$ cat src/rtl/cordic_iter_if.sv
// Handshake and result bundle between the angle normalizer, the CORDIC core and
// the result converter.
interface cordic_iter_if #(
    parameter int WIDTH = 16
);
    logic                    start;
    logic signed [WIDTH-1:0] angle_in;
    logic [2:0]              flip_in;
    logic                    busy;
    logic                    done;
    logic signed [WIDTH-1:0] sin_out;
    logic signed [WIDTH-1:0] cos_out;
    logic [2:0]              flip_out;

    modport master (
        output start, angle_in, flip_in,
        input  busy, done, sin_out, cos_out, flip_out
    );

    modport slave (
        input  start, angle_in, flip_in,
        output busy, done, sin_out, cos_out, flip_out
    );
endinterface

$ cat src/rtl/cordic_iter.sv
// Iterative rotation-mode CORDIC: one micro-rotation per clock, sin/cos of a
// residual angle in [-pi/4, +pi/4]. Constants are scaled for Q2.13 angles / Q1.15 results.
module cordic_iter #(
    parameter int WIDTH = 16,
    parameter int ITER  = 15
) (
    input logic         clk,
    input logic         rst_n,
    cordic_iter_if.slave bus
);
    localparam int CW = $clog2(ITER + 1);
    localparam logic [CW-1:0]           LAST   = CW'(ITER);
    localparam logic signed [WIDTH+1:0] K_INIT = (WIDTH+2)'(19898);
    localparam logic signed [WIDTH:0]   ZLIM   = (WIDTH+1)'(6434);
    localparam logic signed [WIDTH+1:0] SAT_HI = (WIDTH+2)'((2 ** (WIDTH - 1)) - 1);
    localparam logic signed [WIDTH+1:0] SAT_LO = -SAT_HI;

    typedef enum logic {IDLE, RUN} state_t;

    state_t                  state, state_nx;
    logic signed [WIDTH+1:0] x, y;
    logic signed [WIDTH:0]   z;
    logic [CW-1:0]           cnt;
    logic [2:0]              flip;
    logic signed [WIDTH-1:0] sin_r, cos_r;
    logic [2:0]              flip_r;
    logic                    done_r;

    logic signed [WIDTH:0]   ang_ext, ang_clamped;
    logic signed [WIDTH+1:0] xs, ys, x_nx, y_nx;
    logic signed [WIDTH:0]   z_nx;

    function automatic logic signed [WIDTH:0] atan_lut(input logic [CW-1:0] i);
        int r;
        case (int'(i))
            0:       r = 6434;
            1:       r = 3798;
            2:       r = 2007;
            3:       r = 1019;
            4:       r = 511;
            5:       r = 256;
            6:       r = 128;
            7:       r = 64;
            8:       r = 32;
            9:       r = 16;
            10:      r = 8;
            11:      r = 4;
            12:      r = 2;
            13:      r = 1;
            default: r = 0;
        endcase
        return (WIDTH+1)'(r);
    endfunction

    // Results are symmetric: -2^(WIDTH-1) is never emitted.
    function automatic logic signed [WIDTH-1:0] sat(input logic signed [WIDTH+1:0] v);
        if (v > SAT_HI)
            return SAT_HI[WIDTH-1:0];
        else if (v < SAT_LO)
            return SAT_LO[WIDTH-1:0];
        else
            return v[WIDTH-1:0];
    endfunction

    always_comb begin
        ang_ext = {bus.angle_in[WIDTH-1], bus.angle_in};
        if (ang_ext > ZLIM)
            ang_clamped = ZLIM;
        else if (ang_ext < -ZLIM)
            ang_clamped = -ZLIM;
        else
            ang_clamped = ang_ext;
    end

    always_comb begin
        xs = x >>> cnt;
        ys = y >>> cnt;
        if (!z[WIDTH]) begin
            x_nx = x - ys;
            y_nx = y + xs;
            z_nx = z - atan_lut(cnt);
        end else begin
            x_nx = x + ys;
            y_nx = y - xs;
            z_nx = z + atan_lut(cnt);
        end
    end

    always_ff @(posedge clk or negedge rst_n) begin
        if (!rst_n)
            state <= IDLE;
        else
            state <= state_nx;
    end

    always_comb begin
        state_nx = state;
        case (state)
            IDLE:    if (bus.start) state_nx = RUN;
            RUN:     if (cnt == LAST) state_nx = IDLE;
            default: state_nx = IDLE;
        endcase
    end

    always_ff @(posedge clk or negedge rst_n) begin
        if (!rst_n) begin
            x      <= '0;
            y      <= '0;
            z      <= '0;
            cnt    <= '0;
            flip   <= '0;
            sin_r  <= '0;
            cos_r  <= '0;
            flip_r <= '0;
            done_r <= 1'b0;
        end else begin
            done_r <= 1'b0;
            case (state)
                IDLE: begin
                    if (bus.start) begin
                        x    <= K_INIT;
                        y    <= '0;
                        z    <= ang_clamped;
                        flip <= bus.flip_in;
                        cnt  <= '0;
                    end
                end
                RUN: begin
                    // The cycle after the last micro-rotation publishes the result.
                    if (cnt == LAST) begin
                        sin_r  <= sat(y);
                        cos_r  <= sat(x);
                        flip_r <= flip;
                        done_r <= 1'b1;
                    end else begin
                        x   <= x_nx;
                        y   <= y_nx;
                        z   <= z_nx;
                        cnt <= cnt + CW'(1);
                    end
                end
                default: ;
            endcase
        end
    end

    assign bus.busy     = (state == RUN);
    assign bus.done     = done_r;
    assign bus.sin_out  = sin_r;
    assign bus.cos_out  = cos_r;
    assign bus.flip_out = flip_r;
endmodule

$ cat src/flat_wrapper.sv
// flat-port wrapper written by rule: the top's interface ports become plain ports
module cordic_iter_flat 
#(
    parameter int WIDTH = 16,
    parameter int ITER  = 15
)
  (clk, rst_n, bus_start, bus_angle_in, bus_flip_in, bus_busy, bus_done, bus_sin_out, bus_cos_out, bus_flip_out);
  cordic_iter_if #(.WIDTH(WIDTH)) bus_i ();
  input logic clk;
  input logic rst_n;
  input wire logic [$bits(bus_i.start)-1:0] bus_start;
  input wire logic [$bits(bus_i.angle_in)-1:0] bus_angle_in;
  input wire logic [$bits(bus_i.flip_in)-1:0] bus_flip_in;
  output wire logic [$bits(bus_i.busy)-1:0] bus_busy;
  output wire logic [$bits(bus_i.done)-1:0] bus_done;
  output wire logic [$bits(bus_i.sin_out)-1:0] bus_sin_out;
  output wire logic [$bits(bus_i.cos_out)-1:0] bus_cos_out;
  output wire logic [$bits(bus_i.flip_out)-1:0] bus_flip_out;
  assign bus_i.start = bus_start;
  assign bus_i.angle_in = bus_angle_in;
  assign bus_i.flip_in = bus_flip_in;
  assign bus_busy = bus_i.busy;
  assign bus_done = bus_i.done;
  assign bus_sin_out = bus_i.sin_out;
  assign bus_cos_out = bus_i.cos_out;
  assign bus_flip_out = bus_i.flip_out;
  cordic_iter #(.WIDTH(WIDTH), .ITER(ITER)) u_core (.clk(clk), .rst_n(rst_n), .bus(bus_i));
endmodule
$ cat config.mk
export PLATFORM = asap7
export DESIGN_NAME = cordic_iter_flat
export DESIGN_NICKNAME = d
export VERILOG_FILES = /design/src/rtl/cordic_iter_if.sv /design/src/rtl/cordic_iter.sv /design/src/flat_wrapper.sv
export SDC_FILE = /design/constraint.sdc
export NUM_CORES = 1
export LEC_CHECK = 0
export ABC_AREA = 1
export ABC_CLOCK_PERIOD_IN_PS = 525
export BUFFER_PORTS_ARGS = -buffer_cell BUFx4_ASAP7_75t_R
export CAP_MARGIN = 10
export CORE_MARGIN = 1
export CORE_UTILIZATION = 40
export CORNER = BC
export DETAILED_ROUTE_END_ITERATION = 7
export HOLD_SLACK_MARGIN = 10.0
export SLEW_MARGIN = 20
export SYNTH_ARGS = -nofsm -noshare
export SYNTH_HDL_FRONTEND = slang
export SYNTH_SLANG_ARGS = --single-unit
export TNS_END_PERCENT = 50
$ cat constraint.sdc
# times in ps, capacitances in fF
create_clock -name clk -period 525 [get_ports clk]
set_input_delay 26.25 -clock clk [delete_from_list [all_inputs] [get_ports clk]]
set_output_delay 26.25 -clock clk [all_outputs]
set_load 0.5 [all_outputs]
## Yosys cells after proc, flatten, opt, wreduce, memory -nomap -nowiden

Memories as Yosys holds them, arrays and structs flattened.
Cells that the tools add are included.

- Memories: 2
- Bits in read-only memories: 416
- Bits of input ports: 22
- Logic and storage cells: 62
- Register bits after elaboration: 97
- Output and inout bits: 37

- Reductions and logical operators: 3
- Add/subtract/negate cells: 7
- Bitwise gates (word level): 1
- Magnitude comparators: 6
- Multiplexer cells: 28
- Shift-type cells: 2
- Eq/ne operators: 3

Memory list:

| name | depth | bits a word | read ports | clocked after Yosys merged registers in | write ports | RTL line | text |
|---|---|---|---|---|---|---|---|
| (no name shown) | 16 | 13 | 1 | 0 | 0 | cordic_iter.sv:35 | `case (int'(i))` |
| (no name shown) | 16 | 13 | 1 | 0 | 0 | cordic_iter.sv:35 |  |

Operators by type and width:

| cell | number |
|---|---|
| $mux 17 | 7 |
| $mux 18 | 6 |
| $pmux 18 s2 | 2 |
| $mux 16 | 4 |
| $add 18x18->18 | 2 |
| $gt 18x16->1 const B | 2 |
| $lt 18x16->1 const B | 2 |
| $sshr 18x4->18 | 2 |
| $sub 18x18->18 | 2 |
| $pmux 17 s2 | 1 |
| $add 17x17->17 | 1 |
| $sub 17x17->17 | 1 |
| $gt 16x14->1 const B | 1 |
| $lt 16x14->1 const B | 1 |
| $mux 4 | 2 |
| $pmux 4 s2 | 1 |
| $reduce_and 2->1 | 3 |
| $add 4x1->4 const B | 1 |
| $eq 4x4->1 const B | 1 |
| $mux 1 | 4 |
| $ne 2x2->1 const B | 2 |
| $pmux 1 s2 | 1 |
| $not 1->1 | 1 |

## Logic depth before layout (Yosys ltp)

Gate-level depths: netlist of the first run.
An unclocked memory read counts as a cell.

- Word-level depth: 6
- Depth in mapped cells: 26

## Worst setup path after synthesis of the first run

OpenSTA, ideal clock, no wires.

- Kind: register to register
- From: reg u_core.cnt[1]
- To: reg u_core.x[17]
- Slack: 140.8 ps
- Required time: 509.9 ps
- Arrival time: 369.1 ps
- Cell stages (with the launch flop): 21
- Path buffers: 1
- Setup time: 15.1 ps
- Cell sequence: DFFASRHQNx1 > INVx2 > BUFx3 > OAI21x1 > AOI21x1 > NOR2x1 > OAI21x1 > NOR2x2 > NAND2x2 > OAI21x1 > NAND2x2 > XOR2x2 > NOR2x2 > NOR2x2 > NAND2x2 > NOR2x1 > NAND2x1 > NOR2x1 > OAI21x1 > NAND2x1 > OAI21x1

- Cells in the longest elaborated chain, start to end: 5

RTL lines:

| what | RTL line | text |
|---|---|---|
| from (decl) | cordic_iter.sv:23 | `logic [CW-1:0] cnt;` |
| from (signal assigned) | cordic_iter.sv:139 | `cnt <= cnt + CW'(1);` |
| $sshr 18x4->18 | cordic_iter.sv:77 | `ys = y >>> cnt;` |
| $sub 18x18->18 / $add 18x18->18 (equally long branches) | cordic_iter.sv:79, cordic_iter.sv:83 |  |
| $mux 18 | cordic_iter.sv:78 | `if (!z[WIDTH]) begin` |
| $mux 18 | cordic_iter.sv:130 | `if (cnt == LAST) begin` |
| $pmux 18 s2 | cordic_iter.sv:118 | `case (state)` |
| to (signal assigned) | cordic_iter.sv:136 | `x <= x_nx;` |
| to (decl) | cordic_iter.sv:21 | `logic signed [WIDTH+1:0] x, y;` |

Parallel ways exist; a longest one is shown, timed or not. The select of a mux whose other input is x is not followed.
A chain may end at the register's enable or synchronous reset.

## Final worst setup path of the first run

- From: reg u_core.cnt[0]
- To: reg u_core.y[17]

- Cells in the longest elaborated chain, start to end: 5

RTL lines:

| what | RTL line | text |
|---|---|---|
| $sshr 18x4->18 | cordic_iter.sv:76 | `xs = x >>> cnt;` |
| $add 18x18->18 / $sub 18x18->18 (equally long branches) | cordic_iter.sv:80, cordic_iter.sv:84 |  |
| $mux 18 | cordic_iter.sv:78 |  |
| $mux 18 | cordic_iter.sv:130 |  |
| $pmux 18 s2 | cordic_iter.sv:118 |  |
| to (signal assigned) | cordic_iter.sv:137 | `y <= y_nx;` |
| to (decl) | cordic_iter.sv:21 |  |

Parallel ways exist; a longest one is shown, timed or not. The select of a mux whose other input is x is not followed.

==> results of run 1 <==
==> per-stage QoR <==
| step | worst slack [ps] | instances |
|---|---|---|
| CTS | 39.5 | 2116 |
| global route | 0.178 | 2116 |
| detailed placement | 41.8 | 2091 |
| finish | 17.9 | 2116 |
| global placement | 48.1 | 2091 |
| floorplan | 141 | 1932 |
==> metal layers <==
| metal | vias up | routed length [µm] |
|---|---|---|
| M4 | 42 | 376 |
| M5 | 0 | 50 |
| M6 | 0 | 0 |
| M2 | 8890 | 2110 |
| M3 | 773 | 2320 |
| M1 | 6076 | - |
| M7 | - | 0 |
==> final cells by class <==
cell class | count | area, µm² | area share, %
Clock buffer | 11 | 1.82 | 0.839
Tap cell | 166 | 4.84 | 2.23
Sequential cell | 97 | 36.8 | 16.9
Clock inverter | 5 | 0.365 | 0.168
Tie cell | 97 | 4.24 | 1.95
Multi-Input combinational cell | 1388 | 148 | 68.2
Timing Repair Buffer | 87 | 9.08 | 4.18
Inverter | 265 | 11.9 | 5.47
==> placed cells by master, fill, tap and decap left out, drive strengths merged, types with 6 or more instances in the layout <==
master	n
INV	270
NOR3	18
AOI21	199
AO22	6
NAND2	258
AND3	18
AO21	106
OAI21	230
OR2	8
XOR2	32
AND2	61
OAI22	8
DFFASRHQN	97
XNOR2	11
OA21	58
TIEHI	97
NAND3	43
NOR2	278
BUF	98
AOI22	9
AO32	12
==> cell families (layout without fill, tap and decap cells) <==
kind of cell | count (synthesis) | in the layout | share of synthesized area, %
and+or+nand+nor | 698 | 698 | 33.3
xor gates and xnor gates | 43 | 43 | 3.38
DFF | 97 | 97 | 17.9
adders and majority gates | 7 | 7 | 0.624
AOI/OAI and AO/OA | 640 | 640 | 34.8
other | 1 | 97 | 0.0213
buffers and inverters | 350 | 368 | 10.0
==> what timing repair did <==
action,in CTS,in global routing
hold endpoints to repair,41,0
gates resized for setup,0,0
hold buffers,9,0
==> synthesized netlist by cell type, types with 5 or more instances <==
cell type    count  share of area, %
AND2x2          61               2.6
AND3x1          18              0.77
AO21x1         106               4.5
AO22x1           6              0.38
AO32x1          12              0.68
AOI21x1        199                11
AOI22x1          9              0.64
BUFx12f          6              0.77
BUFx2           42               1.5
BUFx3           16              0.68
BUFx4f           5              0.28
BUFx6f          10              0.71
DFFASRHQNx1     97                18
FAx1             5              0.50
INVx1          250               5.3
INVx2           12              0.34
NAND2x1        235                10
NAND2x2         23               1.6
NAND3x1         42               3.3
NOR2x1         257                11
NOR2x2          21               1.5
NOR3x1          18               1.4
OA21x2          58               2.9
OAI21x1        230                13
OAI22x1          8              0.57
OR2x2            8              0.34
OR4x1            5              0.25
XNOR2x2         10              0.78
XOR2x2          29               2.3
==> worst max-delay path: stages, from the launching register on <==
cell	delay (ps)
DFFASRHQNx1	61
BUFx24	33
NOR2x1	36
OAI21x1	28
NAND3x1	11
NAND2x1	14
OAI21x1	20
NOR2x2	16
NAND2x2	10
OAI21x1	47
NAND3x1	18
AOI21x1	17
NOR2x1	24
INVx1	23
NOR2x2	17
NAND2x2	14
NOR2x1	10
NAND2x1	11
NAND2x1	10
AND2x2	17
OAI21x1	8
==> how the worst max path moves through the flow <==
| stage | endpoint | depth (start not counted) | slack (ps) | start |
|---|---|---|---|---|
| global route | u_core.y[17]$_DFFE_PN0P_ | 20 | 0.2 | u_core.cnt[0]$_DFFE_PN0P_ |
| detailed placement | u_core.y[17]$_DFFE_PN0P_ | 23 | 42 | u_core.cnt[0]$_DFFE_PN0P_ |
| floorplan | u_core.x[17]$_DFFE_PN0P_ | 20 | 141 | u_core.cnt[1]$_DFFE_PN0P_ |
| global placement | u_core.y[16]$_DFFE_PN0P_ | 22 | 48 | u_core.cnt[0]$_DFFE_PN0P_ |
| CTS | u_core.y[17]$_DFFE_PN0P_ | 22 | 40 | u_core.cnt[0]$_DFFE_PN0P_ |
| finish | u_core.y[17]$_DFFE_PN0P_ | 20 | 18 | u_core.cnt[0]$_DFFE_PN0P_ |
==> flip-flops by register name, indices dropped and copies added (netlist names) <==
signal               count
u_core.y                18
u_core.z                17
u_core.bus.busy          1
u_core.bus.done          1
u_core.flip              3
u_core.x                18
u_core.bus.flip_out      3
u_core.cnt               4
u_core.bus.cos_out      16
u_core.bus.sin_out      16
==> impl_metrics.toml, run 1 <==
[critical_path]
cp_max_fo = 68
reg2reg_depth = 20
required_ps = 558
worstSetupPathType = "flip-flop to flip-flop"
worstSetupEndpointType = "flip-flop"
startpoint_type = "flip-flop"
reg2reg_from = "u_core.cnt[0]$_DFFE_PN0P_"
critPathArrivalTime_ps = 540
reg2reg_to = "u_core.y[17]$_DFFE_PN0P_"
reg2reg_slack_ps = 18

[synth]
synth.distinct_cells = 46
synth-warning-count = 1
ys_seq_area_share_pct = 17.9
syn_area_per_cell_um2 = 0.112
synth_ff_type = "DFFASRHQNx1"
synth.cell_area_um2 = 206
ys_ff_latch = 97
postSynthCellCount = 1836
ys_async_sr_fraction_pct = 100

[global_routing]
grtUsagem4_pct = 2.05
m3_usage_pct = 18.8
grt_use_m2_pct = 24.8
grt.busiest_layer = "M2"
first_global_vias = 14015
grt_overflow = 0
grt_use_total_pct = 9.62
grt_max_degree = 69
grt_pass1_wl_mm = 7.51

[layout]
utilization_pct = 42.9
nFillCells = 2749
drive_above_1_share_pct = 17.2
area_growth_pct = 5.63
design_area_um2 = 217
diodes = 0
finalNetCount = 1972

[clocking]
cts_setup_buffers = 0
htree_levels = 3
cts_buffer_depth = 2
cts.sinks = 97
cts_tree = "done"
cts-root-buf = "BUFx8"
cts_buffers = 9
clk_latency_ps = 47
clk_pin_slew_ps = 15

[drt]
firstDrtPassIters = 4
post_drt_wl_per_cell_um = 2.29
dr.first_iter.drc_count = 212
num_vias = 15781
remaining_drc_errors = 0
postRouteAntennaNets = 0
via_per_inst = 7.46
finalWirelength_mm = 4.85

[timing]
setup_viol = 0
drv_slew = 0
max_freq_mhz = 1970
layout_worst_path_cycle_share_pct = 96.6
tns_ps = 0
relSlewSlack_pct = 40.6
min_period_ps = 507
hold_ws_ps = 15.2
tightest_slew_ps = 190
skew_ps = 4.18
hold_violations = 0
rsz0062_at_grt = "no"

[worst_hold_path]
worst_hold_path.endpoint = "u_core.z[2]$_DFFE_PN0P_"
hold_depth = 4
worstHoldStart = "bus_angle_in[2]"
hold_class = "primary input to flip-flop"

[placed_design]
dpl_cell_area_um2 = 214
port_buffers = 58
gp_congestion = 0.602
hpwl_mm = 3.89

[floorplanning]
core_area_um2 = 507
rows = 83
chipHeight_um = 24.7
die_area_um2 = 609
die_x_um = 24.7
io_pins = 59
start_util_pct = 40.6

[job]
maxCapViolCount = 0

[outcome]
status = "finished clean"
Power of run 1 is left out: the tool's default activity adds up to more than one toggle a clock period on the data nets, which glitch-free logic cannot reach.
==> inputs of run 2 (changes only) <==
Settings changed: CAP_MARGIN 10 to not set, CTS_BUF_LIST set to BUFx16f_ASAP7_75t_R, PLACE_DENSITY set to 0.68.
==> run 2 against run 1 <==
Hold slack got worse by 5.0 ps. Global-route usage decreased by 0.38 points. Sequential cell count unchanged. Die area unchanged. Non-clock buffer count decreased by 2. Design area increased by 0.33%. Count of clock-buffer cells in the layout decreased by 2. Highest routed layer unchanged. Routed wire length decreased by 4.0%. Via count decreased by 0.28%. First-iteration DRC count increased by 21%. Final cell count about the same. Register-to-register slack improved by 16 ps.
==> impl_metrics.toml, run 2 (same netlist as run 1, synthesis figures left out) <==
[global_routing]
grt_use_m2_pct = 23.7
m3_usage_pct = 18.0
grt_max_degree = 61
first_global_vias = 14069
grt_pass1_wl_mm = 7.32
grt.busiest_layer = "M2"
grt_use_total_pct = 9.25
grtUsagem4_pct = 2.03
grt_overflow = 0

[clocking]
cts_setup_buffers = 0
cts_hold_repair.buffers = 4
cts_buffer_depth = 2
clk_latency_ps = 42
cts_resized = 0
clk_pin_slew_ps = 11
htree_levels = 3
cts_tree = "done"
cts-root-buf = "BUFx16f"
cts.sinks = 97
cts_buffers = 9

[floorplanning]
die_x_um = 24.7
start_util_pct = 40.6
core_area_um2 = 507
rows = 83
io_pins = 59
die_area_um2 = 609
chipHeight_um = 24.7

[timing]
tns_ps = 0
skew_ps = 5.07
max_freq_mhz = 2040
hold_violations = 0
tightest_slew_ps = 169
min_period_ps = 491
relSlewSlack_pct = 47.0
drv_slew = 0
rsz0062_at_grt = "no"
setup_viol = 0
layout_worst_path_cycle_share_pct = 93.6

[critical_path]
cp_max_fo = 42
required_ps = 552
worstSetupEndpointType = "flip-flop"
worstSetupPathType = "flip-flop to flip-flop"
cpMaxStageDelayCell = "DFFASRHQNx1"
crit_chain = "BUFx6f -> BUFx3 -> OAI21x1 -> AOI21x1 -> OAI21x1 -> NAND2x2 -> NOR2x1 -> NAND2x1 -> OAI21x1 -> NAND3x1 -> NOR2x1 -> OAI21x1 -> NAND2x2 -> NOR2x1 -> INVx1 -> OAI21x1 -> NOR2x1 -> NAND2x1 -> OAI21x1 -> OAI21x1"
crit_top_cell = "OAI21x1"
critPathArrivalTime_ps = 518
max_stage_delay_ps = 47
startpoint_type = "flip-flop"

[drt]
via_per_inst = 7.44
remaining_drc_errors = 0
firstDrtPassIters = 4
post_drt_wl_per_cell_um = 2.20
wl_m3_mm = 2.21
wl_m4_um = 427
m2_length_mm = 1.96
postRouteAntennaNets = 0
finalWirelength_mm = 4.66
dr.first_iter.drc_count = 257
num_vias = 15737

[placed_design]
hpwl_mm = 3.77
gp_congestion = 0.593
port_buffers = 58

[layout]
area_growth_pct = 5.97
drive_above_1_share_pct = 17.1
nFillCells = 2637
seqCellArea_um2 = 36.8
multi_input_area_um2 = 148
finalNetCount = 1970
layout_commonest_cell = "NOR2x1"
layout_common_cells = "257 x NOR2x1, 251 x INVx1, 235 x NAND2x1"
diodes = 0
reg_top3 = "u_core.x x18, u_core.y x18, u_core.z x17"

[outcome]
status = "finished clean"

[worst_hold_path]
hold_class = "primary input to asynchronous set/reset pin"

[job]
maxCapViolCount = 0
[run 2: cell count changes in the layout (fill, tap and decap cells not counted)]
cell and delta:
INVx1 +1, BUFx16f +9, INVx3 -4, BUFx2 -6
BUFx8 -10, BUFx24 -1, INVx4 +2, INVx2 +3
BUFx3 +4
[run 2: per-layer routing]
layer | part of all wire [%] | vias up
M1 | - | 6072
M2 | 42 | 8796
M3 | 48 | 825
M4 | 9.2 | 44
M5 | 1.3 | 0
M6 | 0 | 0
M7 | 0 | -
[run 2: path summary, 6_finish.rpt]
check                                          start                                 to  slack [ps]  cells after the start
min                                            rst_n  u_core.bus.sin_out[4]$_DFFE_PN0P_          10                      2
max                        u_core.cnt[1]$_DFFE_PN0P_           u_core.y[16]$_DFFE_PN0P_          34                     20
min reg2reg                  u_core.z[5]$_DFFE_PN0P_            u_core.z[5]$_DFFE_PN0P_          39                      1
max reg2reg                u_core.cnt[1]$_DFFE_PN0P_           u_core.y[16]$_DFFE_PN0P_          34                     20
min in group clk                      bus_flip_in[2]         u_core.flip[2]$_DFFE_PN0P_          16                      3
max in group asynchronous                      rst_n           u_core.x[17]$_DFFE_PN0P_         392                      3
[run 2: worst max-delay path: cells and delay by family (launching register included)]
kind            cells  cell delay, ps
flops               1              47
simple gates        9             174
buf+inv             3              82
compound gates      8             142
[run 2: through the flow]
step	utilization (%)	hold slack, ps	setup WS [ps]	std cells	area (µm²)
after floorplan	-	9.35	141	1932	210
after global placement	42.3	38.8	55.5	2094	214
after detailed placement	42.3	38.3	49.8	2094	214
after CTS	43.0	10.4	49.6	2114	218
after global routing	43.0	13.2	3.49	2114	218
final	43.0	10.2	33.7	2114	218
[run 2: area by class of cell]
type                            instances  share of cell area, %
Timing Repair Buffer                   85                   3.96
Clock inverter                          7                  0.214
Sequential cell                        97                   16.9
Tie cell                               97                   1.95
Multi-Input combinational cell       1388                   68.0
Tap cell                              166                   2.22
Clock buffer                            9                   1.32
Inverter                              265                   5.46
Power of run 2 is left out for the same reason.
==> inputs of run 3 (changes only) <==
Settings changed: ABC_AREA 1 to 0.
==> run 3 against run 2 <==
Worst setup slack got worse by 22 ps. Global-route usage rose by 0.81 points. Core utilization rose by 0.97 points. Count of clock-buffer cells in the layout did not move. Design area fell by 9.9%. Register-to-register slack got worse by 22 ps. Routed wire length fell by 2.6%. Via count fell by 7.5%.
==> impl_metrics.toml, run 3 <==
[clocking]
clk_pin_slew_ps = 11
cts_hold_repair.buffers = 6
cts_buffer_depth = 2
cts-root-buf = "BUFx16f"
cts_tree = "done"
cts_setup_buffers = 0
cts_resized = 0
clk_latency_ps = 43
cts.sinks = 97
cts_buffers = 9
htree_levels = 3

[timing]
skew_ps = 5.24
relSlewSlack_pct = 37.4
rsz0062_at_grt = "no"
hold_ws_ps = 13.7
tightest_slew_ps = 200
drv_slew = 0
max_freq_mhz = 1950
min_period_ps = 513
hold_violations = 0
setup_viol = 0
tns_ps = 0
layout_worst_path_cycle_share_pct = 97.7

[global_routing]
grt_overflow = 0
grt_pass1_wl_mm = 6.95
grt_max_degree = 51
first_global_vias = 12916
grt_use_total_pct = 10.1

[drt]
num_vias = 14553
via_per_inst = 8.33
finalWirelength_mm = 4.54
remaining_drc_errors = 0
firstDrtPassIters = 4
postRouteAntennaNets = 0
dr.first_iter.drc_count = 378
post_drt_wl_per_cell_um = 2.60

[critical_path]
reg2reg_to = "u_core.y[17]$_DFFE_PN0P_"
reg2reg_slack_ps = 12
worstSetupEndpointType = "flip-flop"
cp_max_fo = 35
worstSetupPathType = "flip-flop to flip-flop"
startpoint_type = "flip-flop"
required_ps = 552
reg2reg_from = "u_core.cnt[1]$_DFFE_PN0P_"
cp-startpoint = "u_core.cnt[1]$_DFFE_PN0P_"
critPathArrivalTime_ps = 540
reg2reg_depth = 17

[layout]
multi_input_area_um2 = 129
area_growth_pct = 8.33
design_area_um2 = 197
layout_commonest_cell = "INVx1"
utilization_pct = 44.0
reg_top3 = "u_core.x x18, u_core.y x18, u_core.z x17"
diodes = 0
finalNetCount = 1615
drive_above_1_share_pct = 39.4
layout_common_cells = "120 x INVx1, 108 x OA21x2, 100 x NAND2x1"
nFillCells = 2275
seqCellArea_um2 = 36.8

[synth]
synth-warning-count = 1
synth.distinct_cells = 50
yosysTopAreaCell = "DFFASRHQNx1"
postSynthCellCount = 1467
netlist_top_cells_area = "DFFASRHQNx1 20%, XNOR2x2 6.6%, OA21x2 6.1%"
ys_async_sr_fraction_pct = 100
ys_ff_latch = 97
synth.most_common_cell = "INVx1"
ys_top_cells_by_count = "120 x INVx1, 108 x OA21x2, 100 x NAND2x1, 99 x AO21x1, 97 x DFFASRHQNx1"
synth.cell_area_um2 = 181
ys_seq_area_share_pct = 20.3
synthDominantCellAreaShare_pct = 20.3
synth_ff_type = "DFFASRHQNx1"
syn_area_per_cell_um2 = 0.124

[floorplanning]
die_x_um = 23.3
die_area_um2 = 543
io_pins = 59
rows = 78
start_util_pct = 40.6
chipHeight_um = 23.3
core_area_um2 = 447

[placed_design]
hpwl_mm = 3.48
dpl_cell_area_um2 = 193
port_buffers = 58
gp_congestion = 0.622

[worst_hold_path]
hold_class = "primary input to flip-flop"
worst_hold_path.endpoint = "u_core.flip[1]$_DFFE_PN0P_"
hold_depth = 3
worstHoldStart = "bus_flip_in[1]"

[job]
maxCapViolCount = 0

[outcome]
status = "finished clean"
run 3: metrics by stage:
| stage | cells | worst slack, ps |
|---|---|---|
| 2_1_floorplan | 1563 | 31.0 |
| 3_3_place_gp | 1727 | 30.4 |
| 3_5_place_dp | 1727 | 27.1 |
| 4_1_cts | 1748 | 23.6 |
| 5_1_grt | 1748 | 4.01 |
| 6_report | 1748 | 12.0 |
run 3: cell families (layout without fill, tap and decap cells):
group,after synthesis,after routing,synth area share [%]
AO/OA/AOI/OAI,550,550,37.5
flip-flops,97,97,20.3
adder cells (fa/ha/maj),31,31,2.44
AND/OR/NAND/NOR,447,447,22.6
other,1,97,0.0241
buffers and inverters,244,273,8.53
XOR/XNOR,97,97,8.64
run 3: worst max-delay path by stage:
| stage | end | slack, ps |
|---|---|---|
| 6_report | u_core.y[17]$_DFFE_PN0P_ | 12 |
| 5_1_grt | u_core.x[17]$_DFFE_PN0P_ | 4 |
| 4_1_cts | u_core.x[17]$_DFFE_PN0P_ | 24 |
| 3_5_place_dp | u_core.y[17]$_DFFE_PN0P_ | 27 |
| 3_3_place_gp | u_core.x[17]$_DFFE_PN0P_ | 30 |
| 2_1_floorplan | u_core.z[14]$_DFFE_PN0P_ | 31 |
run 3: layout make-up:
type / count / share of cell area (%)
clock buffers: 9 / 1.47
inverters: 121 / 2.72
repair buffers: 137 / 6.69
clock inverters: 6 / 0.237
tie cells: 97 / 2.16
multi-input cells: 1125 / 65.7
flip-flops and latches: 97 / 18.7
well taps: 156 / 2.31
run 3: metal layers:
layer / track usage [%] / wire, µm / vias up
M7: 0 / 0 / -
M2: 23.0 / 1650 / 8164
M3: 21.5 / 2370 / 883
M5: 2.14 / 103 / 0
M1: - / - / 5409
M6: 0 / 0 / 0
M4: 2.02 / 410 / 97
run 3: worst max-delay path, cell delays in order, from the launching register on:
cell,delay (ps)
DFFASRHQNx1,42
BUFx6f,23
BUFx6f,30
NAND2x1,15
OA211x2,30
OR3x1,33
AND3x1,22
OR4x1,43
OR3x1,41
OA31x2,22
XOR2x2,33
XNOR2x2,28
OR5x1,30
OA211x2,26
OA21x2,15
XNOR2x1,17
OAI21x1,9
AO21x1,17
Power of run 3 is left out for the same reason.
